$ cat src/rtl/cam_frame_capture_ctrl.sv
// Frame-capture sequencer: OV5642 YUV422 stream -> luma pixels for the BMP writer.
// Optional macro CAP_LINE_CHECK_EN: a short line aborts the frame with cap_err.
module cam_frame_capture_ctrl #(
  parameter int WIDTH    = 640,
  parameter int HEIGHT   = 480,
  parameter int BYTE_SEL = 0
) (
  input  logic       HCLK,
  input  logic       HRESET,
  input  logic       cap_start,
  input  logic       cam_vsync,
  input  logic       cam_href,
  input  logic       cam_pvalid,
  input  logic [7:0] cam_data,
  output logic       pix_we,
  output logic [7:0] pix_data,
  output logic       busy,
  output logic       cap_done,
  output logic       cap_err,
  output logic [8:0] line_cnt
);

  localparam int NPIX = WIDTH * HEIGHT;
  localparam int CW   = $clog2(WIDTH + 1);
  localparam int TW0  = $clog2(NPIX + 1);
  localparam int TW   = (TW0 < 19) ? 19 : TW0;

  localparam logic [CW-1:0] COL_MAX  = CW'(WIDTH);
  localparam logic [TW-1:0] TOT_MAX  = TW'(NPIX);
  localparam logic [TW-1:0] TOT_LAST = TW'(NPIX - 1);
  localparam logic          SEL      = (BYTE_SEL != 0);

  localparam logic [1:0] S_IDLE    = 2'd0;
  localparam logic [1:0] S_ARMED   = 2'd1;
  localparam logic [1:0] S_CAPTURE = 2'd2;
  localparam logic [1:0] S_DONE    = 2'd3;

  logic [1:0]    state;
  logic          vsync_q;
  logic          href_q;
  logic          phase;
  logic [CW-1:0] col;
  logic [TW-1:0] total;

  logic in_cap;
  logic start_ok;
  logic vs_rise;
  logic vs_fall;
  logic href_rise;
  logic href_fall;
  logic phase_cur;
  logic take;
  logic emit;
  logic frame_full;
  logic last_pix;
  logic abort;
  logic short_line;

  assign in_cap     = (state == S_CAPTURE);
  assign start_ok   = (state == S_IDLE) & cap_start;
  assign vs_rise    = cam_vsync & ~vsync_q;
  assign vs_fall    = ~cam_vsync & vsync_q;
  assign href_rise  = cam_href & ~href_q;
  assign href_fall  = ~cam_href & href_q;

  // The byte on the href rising cycle is always phase 0.
  assign phase_cur  = href_rise ? 1'b0 : phase;
  assign take       = in_cap & cam_pvalid & cam_href & (phase_cur == SEL);
  assign frame_full = (total == TOT_MAX);
  assign emit       = take & (col < COL_MAX) & ~frame_full;
  assign last_pix   = emit & (total == TOT_LAST);

  // A vsync rise racing the final pixel is not an error.
  assign abort      = in_cap & vs_rise & ~last_pix & ~frame_full;

`ifdef CAP_LINE_CHECK_EN
  assign short_line = in_cap & href_fall & (col != '0) & (col < COL_MAX);
`else
  assign short_line = 1'b0;
`endif

  assign busy     = (state == S_ARMED) | (state == S_CAPTURE);
  assign cap_done = (state == S_DONE);

  // Registered copies of the camera sync lines for edge detection.
  always_ff @(posedge HCLK or posedge HRESET) begin
    if (HRESET) begin
      vsync_q <= 1'b0;
      href_q  <= 1'b0;
    end else begin
      vsync_q <= cam_vsync;
      href_q  <= cam_href;
    end
  end

  // Byte-pair phase: cleared by href rise, toggled per in-line byte.
  always_ff @(posedge HCLK or posedge HRESET) begin
    if (HRESET) begin
      phase <= 1'b0;
    end else if (cam_pvalid & cam_href) begin
      phase <= ~phase_cur;
    end else begin
      phase <= phase_cur;
    end
  end

  // Frame sequencing; DONE is entered the cycle after the last pix_we.
  always_ff @(posedge HCLK or posedge HRESET) begin
    if (HRESET) begin
      state <= S_IDLE;
    end else begin
      unique case (state)
        S_IDLE: begin
          if (cap_start) state <= S_ARMED;
        end
        S_ARMED: begin
          if (vs_fall) state <= S_CAPTURE;
        end
        S_CAPTURE: begin
          if (frame_full) begin
            state <= S_DONE;
          end else if (abort | short_line) begin
            state <= S_IDLE;
          end
        end
        S_DONE: begin
          state <= S_IDLE;
        end
        default: begin
          state <= S_IDLE;
        end
      endcase
    end
  end

  // Sticky error, cleared only by an accepted start.
  always_ff @(posedge HCLK or posedge HRESET) begin
    if (HRESET) begin
      cap_err <= 1'b0;
    end else if (start_ok) begin
      cap_err <= 1'b0;
    end else if (in_cap & ~frame_full & (abort | short_line)) begin
      cap_err <= 1'b1;
    end
  end

  // Column, frame total and line counters.
  always_ff @(posedge HCLK or posedge HRESET) begin
    if (HRESET) begin
      col      <= '0;
      total    <= '0;
      line_cnt <= '0;
    end else if (start_ok) begin
      col      <= '0;
      total    <= '0;
      line_cnt <= '0;
    end else if (in_cap) begin
      if (href_fall) begin
        col <= '0;
        if (col != '0) line_cnt <= line_cnt + 9'd1;
      end else if (emit) begin
        col   <= col + CW'(1);
        total <= total + TW'(1);
      end
    end
  end

  // Registered pixel strobe; data holds between strobes.
  always_ff @(posedge HCLK or posedge HRESET) begin
    if (HRESET) begin
      pix_we   <= 1'b0;
      pix_data <= 8'h00;
    end else begin
      pix_we <= emit;
      if (emit) pix_data <= cam_data;
    end
  end

endmodule
$ cat config.mk
export PLATFORM = ihp-sg13g2
export DESIGN_NAME = cam_frame_capture_ctrl
export DESIGN_NICKNAME = d
export VERILOG_FILES = /design/src/rtl/cam_frame_capture_ctrl.sv
export SDC_FILE = /design/constraint.sdc
export NUM_CORES = 1
export LEC_CHECK = 0
export ABC_CLOCK_PERIOD_IN_PS = 1800
export BUFFER_PORTS_ARGS = -buffer_cell sg13g2_buf_2
export CELL_PAD_IN_SITES_DETAIL_PLACEMENT = 0
export CELL_PAD_IN_SITES_GLOBAL_PLACEMENT = 1
export CORE_MARGIN = 24
export CORE_UTILIZATION = 48
export CTS_BUF_LIST = sg13g2_buf_2
export DETAILED_ROUTE_END_ITERATION = 10
export PLACE_DENSITY_LB_ADDON = 0.25
export REMOVE_ABC_BUFFERS = 1
export SLEW_MARGIN = 15
export SYNTH_ARGS = -nofsm -noshare
export SYNTH_HDL_FRONTEND = slang
export SYNTH_SLANG_ARGS = --single-unit
$ cat constraint.sdc
create_clock -name HCLK -period 1.8 [get_ports HCLK]
set_clock_uncertainty 0.1 [all_clocks]
set_input_delay 0.09 -clock HCLK [delete_from_list [all_inputs] [get_ports HCLK]]
set_output_delay 0.09 -clock HCLK [all_outputs]
set_load 0.005 [all_outputs]
After elaboration in Yosys (flattened, before gate mapping)
Cells that the tools add are included.
{ "word_totals": {"ff_bits": 53, "output_inout_bits": 21} }
{ "op_classes": {"addsub": 3, "magnitude_cmp": 1, "n_eq_ne": 9, "n_mux": 21, "n_bitwise": 25, "n_reduce_logical": 12} }
{ "ops": {"columns": ["op", "n"], "rows": [
  ["two-way mux 19 bit", 4],
  ["two-way mux 10 bit", 4],
  ["== test 19 bit (second input constant)", 2],
  ["two-way mux 9 bit", 4],
  ["adder 19 x 1 -> 19 bit (second input constant)", 1],
  ["bitwise AND 1 bit", 17],
  ["adder 10 x 1 -> 10 bit (second input constant)", 1],
  ["less-than comparator 10 bit (second input constant)", 1],
  ["nonzero test 10 bit", 1],
  ["nonzero test 2 bit", 5],
  ["adder 9 x 1 -> 9 bit (second input constant)", 1],
  ["AND reduction 3 bit", 3],
  ["two-way mux 2 bit", 4],
  ["one-hot mux 2 bit (4 select lines)", 1],
  ["NOT 1 bit", 7],
  ["inequality test 2 bit (second input constant)", 3],
  ["== test 2 bit (second input constant)", 2],
  ["two-way mux 1 bit", 4],
  ["inequality test 3 x 1 -> 1 bit (second input constant)", 1],
  ["nonzero test 3 bit", 1],
  ["== test 2 x 1 -> 1 bit (second input constant)", 1],
  ["logical NOT 2 bit", 1],
  ["AND reduction 2 bit", 1],
  ["OR 1 bit", 1]
]} }

Depth between registers and ports, before layout
Gate-level depths: netlist of run 1.
{ "depth": {"depth_word": 14, "ltp_mapped": 7} }

Worst setup path after synthesis of run 1
Ideal clock, no wire load.
{ "synth_path": {"path_type": "register to register", "start": "register state[1]", "end": "register total[18]", "arrival_time_ps": 1064, "required_ps": 1582, "path_slack_ps": 517, "path_stages_with_launch": 8, "path_buffers": 2, "path_cell_list": "dfrbpq_1 -> buf_16 -> nor2b_2 -> nand4_1 -> buf_4 -> nor4_2 -> nand2_2 -> mux2_1"} }
{ "synth_via": {"elab_chain_len": 8, "word_cells_on_any_way": 13} }
{ "synth_rtl": {"columns": ["item", "line", "rtl"], "rows": [
  ["start, declared", "38", "logic [1:0] state;"],
  ["start signal, assigned", "110", "state <= S_IDLE;"],
  ["start signal, assigned", "114", "if (cap_start) state <= S_ARMED;"],
  ["start signal, assigned", "117", "if (vs_fall) state <= S_CAPTURE;"],
  ["== test 2 bit", "59", "assign in_cap = (state == S_CAPTURE);"],
  ["bitwise AND 1 bit (3 in a row)", "68", "assign take = in_cap & cam_pvalid & cam_href & (phase_cur == SEL);"],
  ["bitwise AND 1 bit (2 in a row)", "70", "assign emit = take & (col < COL_MAX) & ~frame_full;"],
  ["nonzero test 2 bit (no line)", null, null],
  ["AND reduction 3 bit (no line)", null, null],
  ["end signal, assigned", "163", "total <= total + TW'(1);"],
  ["end, declared", "43", "logic [TW-1:0] total;"]
]} }
Parallel ways exist; a longest one is shown, timed or not.
A chain may end at the register's enable or synchronous reset.

Worst setup path in the final report of run 1
{ "layout_path": {"start": "register total[0]", "end": "register pix_data[2]"} }
{ "layout_via": {"elab_chain_len": 3} }
{ "layout_rtl": {"columns": ["item", "line", "rtl"], "rows": [
  ["== test 19 bit", "69", "assign frame_full = (total == TOT_MAX);"],
  ["NOT 1 bit", "70", null],
  ["bitwise AND 1 bit", "70", null],
  ["end signal, assigned", "175", "if (emit) pix_data <= cam_data;"],
  ["end, declared", "16", "output logic [7:0] pix_data,"]
]} }
No other way between the ends.

==> results of run 1 <==
[repair_timing]
item                                   in CTS  in global routing
setup buffers                               0                  0
endpoints found under the hold margin      14                  0
gates resized for setup                     0                  0
hold buffers                               12                  0
[flip-flops by register name, indices dropped and copies added, names as in the netlist]
name      count
vsync_q       1
href_q        1
phase         1
col          10
line_cnt      9
pix_data      8
pix_we        1
total        19
state         2
cap_err       1
[synth_stat cells]
master / count / area (um^2)
xor2_1: 1 / 14.52
and3_1: 4 / 50.80
o21ai_1: 22 / 199.6
a21o_1: 3 / 38.10
buf_2: 4 / 36.29
nand3b_1: 6 / 76.20
and4_1: 4 / 58.06
mux2_1: 19 / 344.7
nor2_2: 1 / 10.89
inv_1: 17 / 92.53
nand2_1: 14 / 101.6
a221oi_1: 1 / 14.52
buf_4: 1 / 14.52
or4_1: 1 / 14.52
buf_16: 1 / 45.36
and2_1: 6 / 54.43
nor4_1: 11 / 119.8
xnor2_1: 10 / 145.2
nor3_1: 10 / 90.72
nor2b_1: 13 / 117.9
nor4_2: 1 / 21.77
nor2_1: 29 / 210.5
dfrbpq_1: 53 / 2596
a21oi_1: 18 / 163.3
nand4_1: 12 / 130.6
nor2b_2: 1 / 12.70
nand3_1: 13 / 117.9
nand2_2: 1 / 10.89
or2_1: 5 / 45.36
buf_1: 6 / 43.55
or3_1: 6 / 76.20
nor3_2: 2 / 32.66
nand2b_1: 2 / 18.14
[how the worst min path moves through the flow]
stage	end	slack (ns)	cells after the start
6_report	col[0]	0.04	2
2_1_floorplan	href_q	0.02	0
3_5_place_dp	vsync_q	0.10	1
4_1_cts	col[0]	0.03	2
3_3_place_gp	vsync_q	0.10	1
5_1_grt	col[0]	0.02	2
[cell families (layout without fill, tap and decap cells)]
| group | count (synthesis) | after routing | synth area share |
|---|---|---|---|
| simple gates | 142 | 142 | 0.2679 |
| flops | 53 | 53 | 0.5071 |
| compound gates | 44 | 44 | 0.08115 |
| buf+inv | 29 | 102 | 0.04536 |
| mux | 19 | 19 | 0.06733 |
| xor+xnor | 11 | 11 | 0.03118 |
[through the flow]
step	TNS, ns	std cells	hold WS (ns)	setup WS [ns]	util
final	0	371	0.04061	0.2416	0.5699
after global routing	0	371	0.02459	0.08551	0.5699
after CTS	0	371	0.03369	0.2398	0.5699
after detailed placement	0	347	0.1014	0.2671	0.5410
after global placement	0	347	0.1004	0.2971	0.5410
after floorplan	-0.05298	286	0.02223	-0.03810	-
[per-layer routing]
layer	up-vias	wire length, um
Metal5	-	0
Metal3	18	4055
Metal2	1031	4695
Metal1	1235	-
Metal4	0	68
[power by group through the flow]
stage	Sequential [mW]	Combinational, mW	Clock [mW]
2_1_floorplan	1.89	0.265	0
3_3_place_gp	1.89	0.500	0
3_5_place_dp	1.89	0.506	0
4_1_cts	1.86	0.526	0.367
5_1_grt	1.87	0.581	0.406
6_report	1.86	0.516	0.350
[layout make-up]
class | instances | area, um^2
Clock buffer | 9 | 81.65
Clock inverter | 3 | 16.33
Fill cell | 558 | 4362
Timing Repair Buffer | 73 | 702.2
Inverter | 17 | 92.53
Multi-Input combinational cell | 216 | 2292
Sequential cell | 53 | 2596
[worst max-delay path: cells and delay by family (launching register included)]
kind                   cells  cell delay, ns
AO/OA/AOI/OAI              1            0.20
buffers and inverters      2            0.28
flip-flops                 1            0.25
multiplexers               1            0.19
AND/OR/NAND/NOR            2            0.41
==> results.cfg, run 1 <==
[worst_setup_path]
path_class = register to register
endpoint_kind = register
worstSetupStartpoint = total[0]
path_cells = nor4_1 > and4_1 > a21o_1 > buf_1 > buf_2 > mux2_1
worstPathMaxFanout = 8
r2r_setup_slack_ns = 0.24
worst_setup_path_start_kind = register
crit_required_ns = 1.85
slowest_stage = dfrbpq_1
max_stage_delay_ns = 0.25
arrival_ns = 1.61
r2r-start = total[0]
r2r-end = pix_data[2]
r2r_cells = 6
endpoint = pix_data[2]

[placed_design]
port_buffers = 34
placed_cell_area_mm2 = 0.005487
gp_congestion = 0.4966
hpwl_um = 6737

[cts]
h-tree-depth = 3
cts_tree = done
clock_sinks = 53
clock_latency_ns = 0.27
clkTransAtPathRegs_ns = 0.08
cts_root_buffer = buf_2
cts_buffer_depth = 2
cts_made_buffers = 9

[pwr]
p_sw_uw = 608.5
p_int_mw = 2.115
pwr-share-comb = 0.189
power_mw = 2.724
powerDensity_mw_per_mm2 = 471.2
p_leak_nw = 298.1
switching_share = 0.2234
power.share.clock = 0.129
peakVddDrop_mv = 3.423
power_frac_seq = 0.682

[floorplanning]
die_area_mm2 = 0.02289
core_mm2 = 0.01014
initial_core_util = 0.5048
die_x_um = 151.3
taps = 0
rows = 26
die_h_um = 151.3
io_pins = 35

[logic_synthesis]
ys_ff_latch = 53
synth.avg_cell_area_um2 = 17.18
yosysWarnings = 1
synthCells = 298
syn_area_mm2 = 0.005120
ys_seq_area_frac = 0.5071
synth_cell_types = 33

[outcome]
status = completed

[layout]
drive_above_1_share = 0.1348
final_common_cell = dfrbpq_1
diodes = 0
area_growth_pct = 12.90
mostFrequentLayoutCells = 53 x dfrbpq_1, 44 x buf_2, 29 x nor2_1
fin_nets = 384
finalInstanceArea_mm2 = 0.005781

[timing]
drv_fanout = 0
finalSetupViolCount = 0
slew_viol_final = 0
worst_slew_pin_slew_ns = 0.3933
rsz0062_at_grt = false
max_freq_mhz = 641.7
finalCritPeriodShare = 0.8658
period_needed_ns = 1.558
hold_violations = 0
max_slew_margin = 0.8431

[drt]
wl_um = 8819
viasPerCell = 6.156
drt_pass1_iterations = 4
routedWlPerCell_um = 23.77
num_vias = 2284
antenna_left = 0
drt-initial-drc-count = 113
drcViolationCount = 0

[global_routing]
grt_max_degree = 9
antenna_found_initial = 0
grt_overflow = 0
busiest_layer = Metal2
metal3_usage = 0.08822
grt_use_metal4 = 0
grt_pass1_vias = 2433
gr-usage-metal2 = 0.1303
track_usage = 0.05352
grt_pass1_wl_um = 14540

[run]
cap_violations = 0

[hold_path]
min_path_type = input pin to asynchronous set/reset pin
No activity file was read; power rests on OpenSTA's default activity.
==> inputs of run 2 (changes only) <==
--- a/config.mk
+++ b/config.mk
@@ -5,12 +5,12 @@
 export SDC_FILE = /design/constraint.sdc
 export NUM_CORES = 1
 export LEC_CHECK = 0
-export ABC_CLOCK_PERIOD_IN_PS = 1800
+export ABC_CLOCK_PERIOD_IN_PS = 1950
 export BUFFER_PORTS_ARGS = -buffer_cell sg13g2_buf_2
 export CELL_PAD_IN_SITES_DETAIL_PLACEMENT = 0
 export CELL_PAD_IN_SITES_GLOBAL_PLACEMENT = 1
 export CORE_MARGIN = 24
-export CORE_UTILIZATION = 48
+export CORE_UTILIZATION = 52
 export CTS_BUF_LIST = sg13g2_buf_2
 export DETAILED_ROUTE_END_ITERATION = 10
 export PLACE_DENSITY_LB_ADDON = 0.25
==> constraint.sdc (replaced) <==
create_clock -name HCLK -period 1.95 [get_ports HCLK]
set_clock_uncertainty 0.1 [all_clocks]
set_input_delay 0.0975 -clock HCLK [delete_from_list [all_inputs] [get_ports HCLK]]
set_output_delay 0.0975 -clock HCLK [all_outputs]
set_load 0.005 [all_outputs]
==> results.cfg, run 2 (synthesis gave the netlist of run 1 again) <==
[layout]
seq_area_mm2 = 0.002596
instances_no_fill = 366
diodes = 0
area_growth_pct = 12.15
regMostFlops = total
drive_above_1_share = 0.1339
final_common_cell = dfrbpq_1
multi_input_area_mm2 = 0.002292
largest_reg_flops = 19
final.fill_count = 486
mostFrequentLayoutCells = 53 x dfrbpq_1, 43 x buf_2, 29 x nor2_1
fin_nets = 379
reg_top3 = total (19), col (10), line_cnt (9)

[cts]
cts_tree = done
cts_buffer_depth = 2
cts_post_setup_buffers_inserted = 0
cts_made_buffers = 9
cts_root_buffer = buf_2
h-tree-depth = 3
cts_resized = 0
clkTransAtPathRegs_ns = 0.08
cts_hold_buf = 12
clock_sinks = 53
clock_latency_ns = 0.27

[pwr]
powerDensity_mw_per_mm2 = 435.3
power_mw = 2.500
p_leak_nw = 251.6
peakVddDrop_mv = 3.005

[drt]
wl_metal4_um = 274
viasPerCell = 6.388
num_vias = 2338
antenna_left = 0
drcViolationCount = 0
metal3_length_um = 4206
wl_metal2_um = 4344
wl_um = 8824
routedWlPerCell_um = 24.11
drt-initial-drc-count = 170
drt_pass1_iterations = 4

[timing]
finalCritPeriodShare = 0.7959
period_needed_ns = 1.552
max_slew_margin = 0.8341
fin_tns_setup_ns = 0
max_freq_mhz = 644.3
worst_slew_pin_slew_ns = 0.4160
hold_violations = 0
slew_viol_final = 0
drv_fanout = 0
finalSetupViolCount = 0
rsz0062_at_grt = false
fin_ws_ns = 0.3979

[placed_design]
dpl.cell_count = 342
port_buffers = 34
place_ws_ns = 0.4012
hpwl_um = 6689
gp_congestion = 0.5202

[worst_setup_path]
worstPathMaxFanout = 8
arrival_ns = 1.61
endpoint_kind = register
worst_setup_path_start_kind = register
crit_required_ns = 2.00
path_class = register to register

[floorplanning]
rows = 25
die_h_um = 147.2
taps = 0
io_pins = 35
die_x_um = 147.2
core_mm2 = 0.009344
initial_core_util = 0.5480
die_area_mm2 = 0.02168

[global_routing]
track_usage = 0.05960
antenna_found_initial = 0
grt_pass1_wl_um = 15000
grt_pass1_vias = 2467
grt_overflow = 0
grt_max_degree = 9

[outcome]
status = completed

[hold_path]
min_path_type = input pin to asynchronous set/reset pin

[run]
cap_violations = 0
==> run 2: cell count changes in the layout (fill, tap and decap cells not counted), sizes merged <==
cell and change:
buf -5
==> run 2: worst max-delay path, stage by stage (launching register included) <==
cell      delay (ns)
dfrbpq_1        0.25
nor4_1          0.21
and4_1          0.20
a21o_1          0.19
buf_1           0.26
mux2_1          0.22
==> run 2: metal layers <==
metal,up-vias,global-route usage,share of wire
Metal1,1219,-,-
Metal2,1070,0.1426,0.49
Metal3,49,0.09886,0.48
Metal4,0,0.001904,0.031
Metal5,-,0,0
==> run 2: through the flow <==
stage	utilization	cell area [um^2]	hold slack (ns)
detailed placement	0.5831	5449	0.1122
global route	0.6146	5743	0.03824
CTS	0.6146	5743	0.04333
finish	0.6146	5743	0.04845
floorplan	-	4981	0.02973
global placement	0.5831	5449	0.1108
==> run 2: layout make-up <==
class                      count  area share
sequential                    53      0.4521
timing repair buffer          68      0.1156
clock buffer                   9     0.01422
multi-input combinational    216      0.3991
clock inverter                 3    0.002844
inverter                      17     0.01611
==> run 2: final timing paths <==
| check | start | to | slack, ns | cells past startpoint |
|---|---|---|---|---|
| setup / recovery | total[0] | pix_data[4] | 0.40 | 5 |
| hold / removal | HRESET | line_cnt[0] | 0.05 | 2 |
| setup reg to reg | total[0] | pix_data[4] | 0.40 | 5 |
| hold reg to reg | col[9] | col[9] | 0.22 | 2 |
| max in group asynchronous | HRESET | pix_data[4] | 1.15 | 4 |
| min in group HCLK | cam_vsync | vsync_q | 0.21 | 2 |
==> run 2: power breakdown <==
group | total, mW | switching (mW) | internal [mW]
Combinational | 0.464 | 0.248 | 0.215
Sequential | 1.72 | 0.0797 | 1.64
Clock | 0.319 | 0.222 | 0.0966
Total | 2.50 | 0.549 | 1.95
==> inputs of run 3 (changes only) <==
--- a/config.mk
+++ b/config.mk
@@ -5,12 +5,12 @@
 export SDC_FILE = /design/constraint.sdc
 export NUM_CORES = 1
 export LEC_CHECK = 0
-export ABC_CLOCK_PERIOD_IN_PS = 1950
+export ABC_CLOCK_PERIOD_IN_PS = 1600
 export BUFFER_PORTS_ARGS = -buffer_cell sg13g2_buf_2
 export CELL_PAD_IN_SITES_DETAIL_PLACEMENT = 0
 export CELL_PAD_IN_SITES_GLOBAL_PLACEMENT = 1
 export CORE_MARGIN = 24
-export CORE_UTILIZATION = 52
+export CORE_UTILIZATION = 48
 export CTS_BUF_LIST = sg13g2_buf_2
 export DETAILED_ROUTE_END_ITERATION = 10
 export PLACE_DENSITY_LB_ADDON = 0.25
==> constraint.sdc (replaced) <==
create_clock -name HCLK -period 1.6 [get_ports HCLK]
set_clock_uncertainty 0.1 [all_clocks]
set_input_delay 0.08 -clock HCLK [delete_from_list [all_inputs] [get_ports HCLK]]
set_output_delay 0.08 -clock HCLK [all_outputs]
set_load 0.005 [all_outputs]
==> results.cfg, run 3 (synthesis gave the netlist of run 1 again) <==
[cts]
clkTransAtPathRegs_ns = 0.08
clock_latency_ns = 0.27
h-tree-depth = 3
cts_tree = done
cts_root_buffer = buf_2
clock_sinks = 53
cts_made_buffers = 9
cts_post_setup_buffers_inserted = 0
cts_buffer_depth = 2

[layout]
final_common_cell = dfrbpq_1
diodes = 0
regMostFlops = total
reg_top3 = total (19), col (10), line_cnt (9)
area_growth_pct = 13.61
fin_nets = 387
largest_reg_flops = 19
instances_no_fill = 374
final.fill_count = 554
drive_above_1_share = 0.1417
mostFrequentLayoutCells = 53 x dfrbpq_1, 46 x buf_2, 29 x nor2_1
finish.utilization = 0.5735

[floorplanning]
io_pins = 35
rows = 26
die_area_mm2 = 0.02289
initial_core_util = 0.5048
taps = 0
die_h_um = 151.3
core_mm2 = 0.01014
die_x_um = 151.3

[worst_setup_path]
slowest_stage = dfrbpq_1
arrival_ns = 1.49
max_stage_delay_ns = 0.24
worst_setup_path_start_kind = register
path_class = register to register
crit_required_ns = 1.65
path_cells = nor4_1 > and4_1 > a21o_1 > buf_2 > mux2_1
worstPathMaxFanout = 8
endpoint_kind = register

[drt]
metal3_length_um = 4007
wl_um = 8767
drcViolationCount = 0
num_vias = 2257
wl_metal2_um = 4697
routedWlPerCell_um = 23.44
drt-initial-drc-count = 115
wl_metal4_um = 63
drt_pass1_iterations = 4
antenna_left = 0
top_layer = Metal4
viasPerCell = 6.035

[pwr]
p_int_mw = 2.384
peakVddDrop_mv = 4.031
p_leak_nw = 297.7
pwr-share-comb = 0.190
power_mw = 3.064
power_frac_seq = 0.678
p_sw_uw = 679.6
powerDensity_mw_per_mm2 = 526.7
switching_share = 0.2218
power.share.clock = 0.131

[outcome]
status = completed

[timing]
finalCritPeriodShare = 0.8961
finalSetupViolCount = 0
worst_slew_pin_slew_ns = 0.3860
slew_viol_final = 0
max_slew_margin = 0.8461
drv_fanout = 0
rsz0062_at_grt = false
hold_violations = 0
max_freq_mhz = 697.5
period_needed_ns = 1.434

[placed_design]
dpl.cell_count = 349
gp_congestion = 0.4927
hpwl_um = 6628
port_buffers = 34

[global_routing]
grt_pass1_vias = 2368
track_usage = 0.05348
antenna_found_initial = 0
grt_max_degree = 9
grt_overflow = 0
grt_pass1_wl_um = 14380

[hold_path]
min_path_type = input pin to register

[run]
cap_violations = 0
run 3: power by group through the flow:
stage / logic, mW / clock network [mW] / registers (mW)
after floorplan: 0.298 / 0 / 2.12
after global placement: 0.566 / 0 / 2.12
after detailed placement: 0.575 / 0 / 2.12
after CTS: 0.597 / 0.410 / 2.08
after global routing: 0.664 / 0.467 / 2.09
final: 0.584 / 0.403 / 2.08
run 3: metal layers:
metal   up-vias  GRT usage
Metal4        0          0
Metal1     1239          -
Metal5        -          0
Metal2      997     0.1309
Metal3       21    0.08762
run 3: through the flow:
step / cell area, um^2 / worst slack [ns] / hold slack, ns / TNS, ns
2_1_floorplan: 4981 / -0.2381 / 0.01223 / -1.644
3_3_place_gp: 5501 / 0.1595 / 0.09204 / 0
3_5_place_dp: 5501 / 0.1281 / 0.09219 / 0
4_1_cts: 5795 / 0.09996 / 0.01464 / 0
5_1_grt: 5817 / 0.02062 / 0.1383 / 0
6_report: 5817 / 0.1663 / 0.1856 / 0
run 3: cell type report:
class	count	area (um^2)	share of cell area
clock buffers	9	81.65	0.01404
inverters	17	94.35	0.01622
repair buffers	76	736.6	0.1266
multi-input cells	216	2292	0.3939
clock inverters	3	16.33	0.002807
flip-flops and latches	53	2596	0.4464
run 3: final timing paths:
path | from | end | slack [ns] | cells past startpoint
max in group asynchronous | HRESET | total[4] | 0.56 | 5
min | cam_href | href_q | 0.19 | 2
max | total[8] | pix_data[7] | 0.17 | 5
min reg2reg | col[9] | col[9] | 0.22 | 2
min in group asynchronous | HRESET | total[15] | 0.39 | 3
max reg2reg | total[8] | pix_data[7] | 0.17 | 5
run 3: critical path: cells and delay by family (launching register included):
kind	cells	cell delay, ns
buffers and inverters	1	0.19
muxes	1	0.19
AOI/OAI and AO/OA	1	0.20
and+or+nand+nor	2	0.41
DFF	1	0.24
run 3: what timing repair did:
item | 4_1_cts | 5_1_grt
hold buffers | 12 | 1
endpoints found under the setup margin | 0 | 11
resized for setup | 0 | 3
hold endpoints to repair | 14 | 4
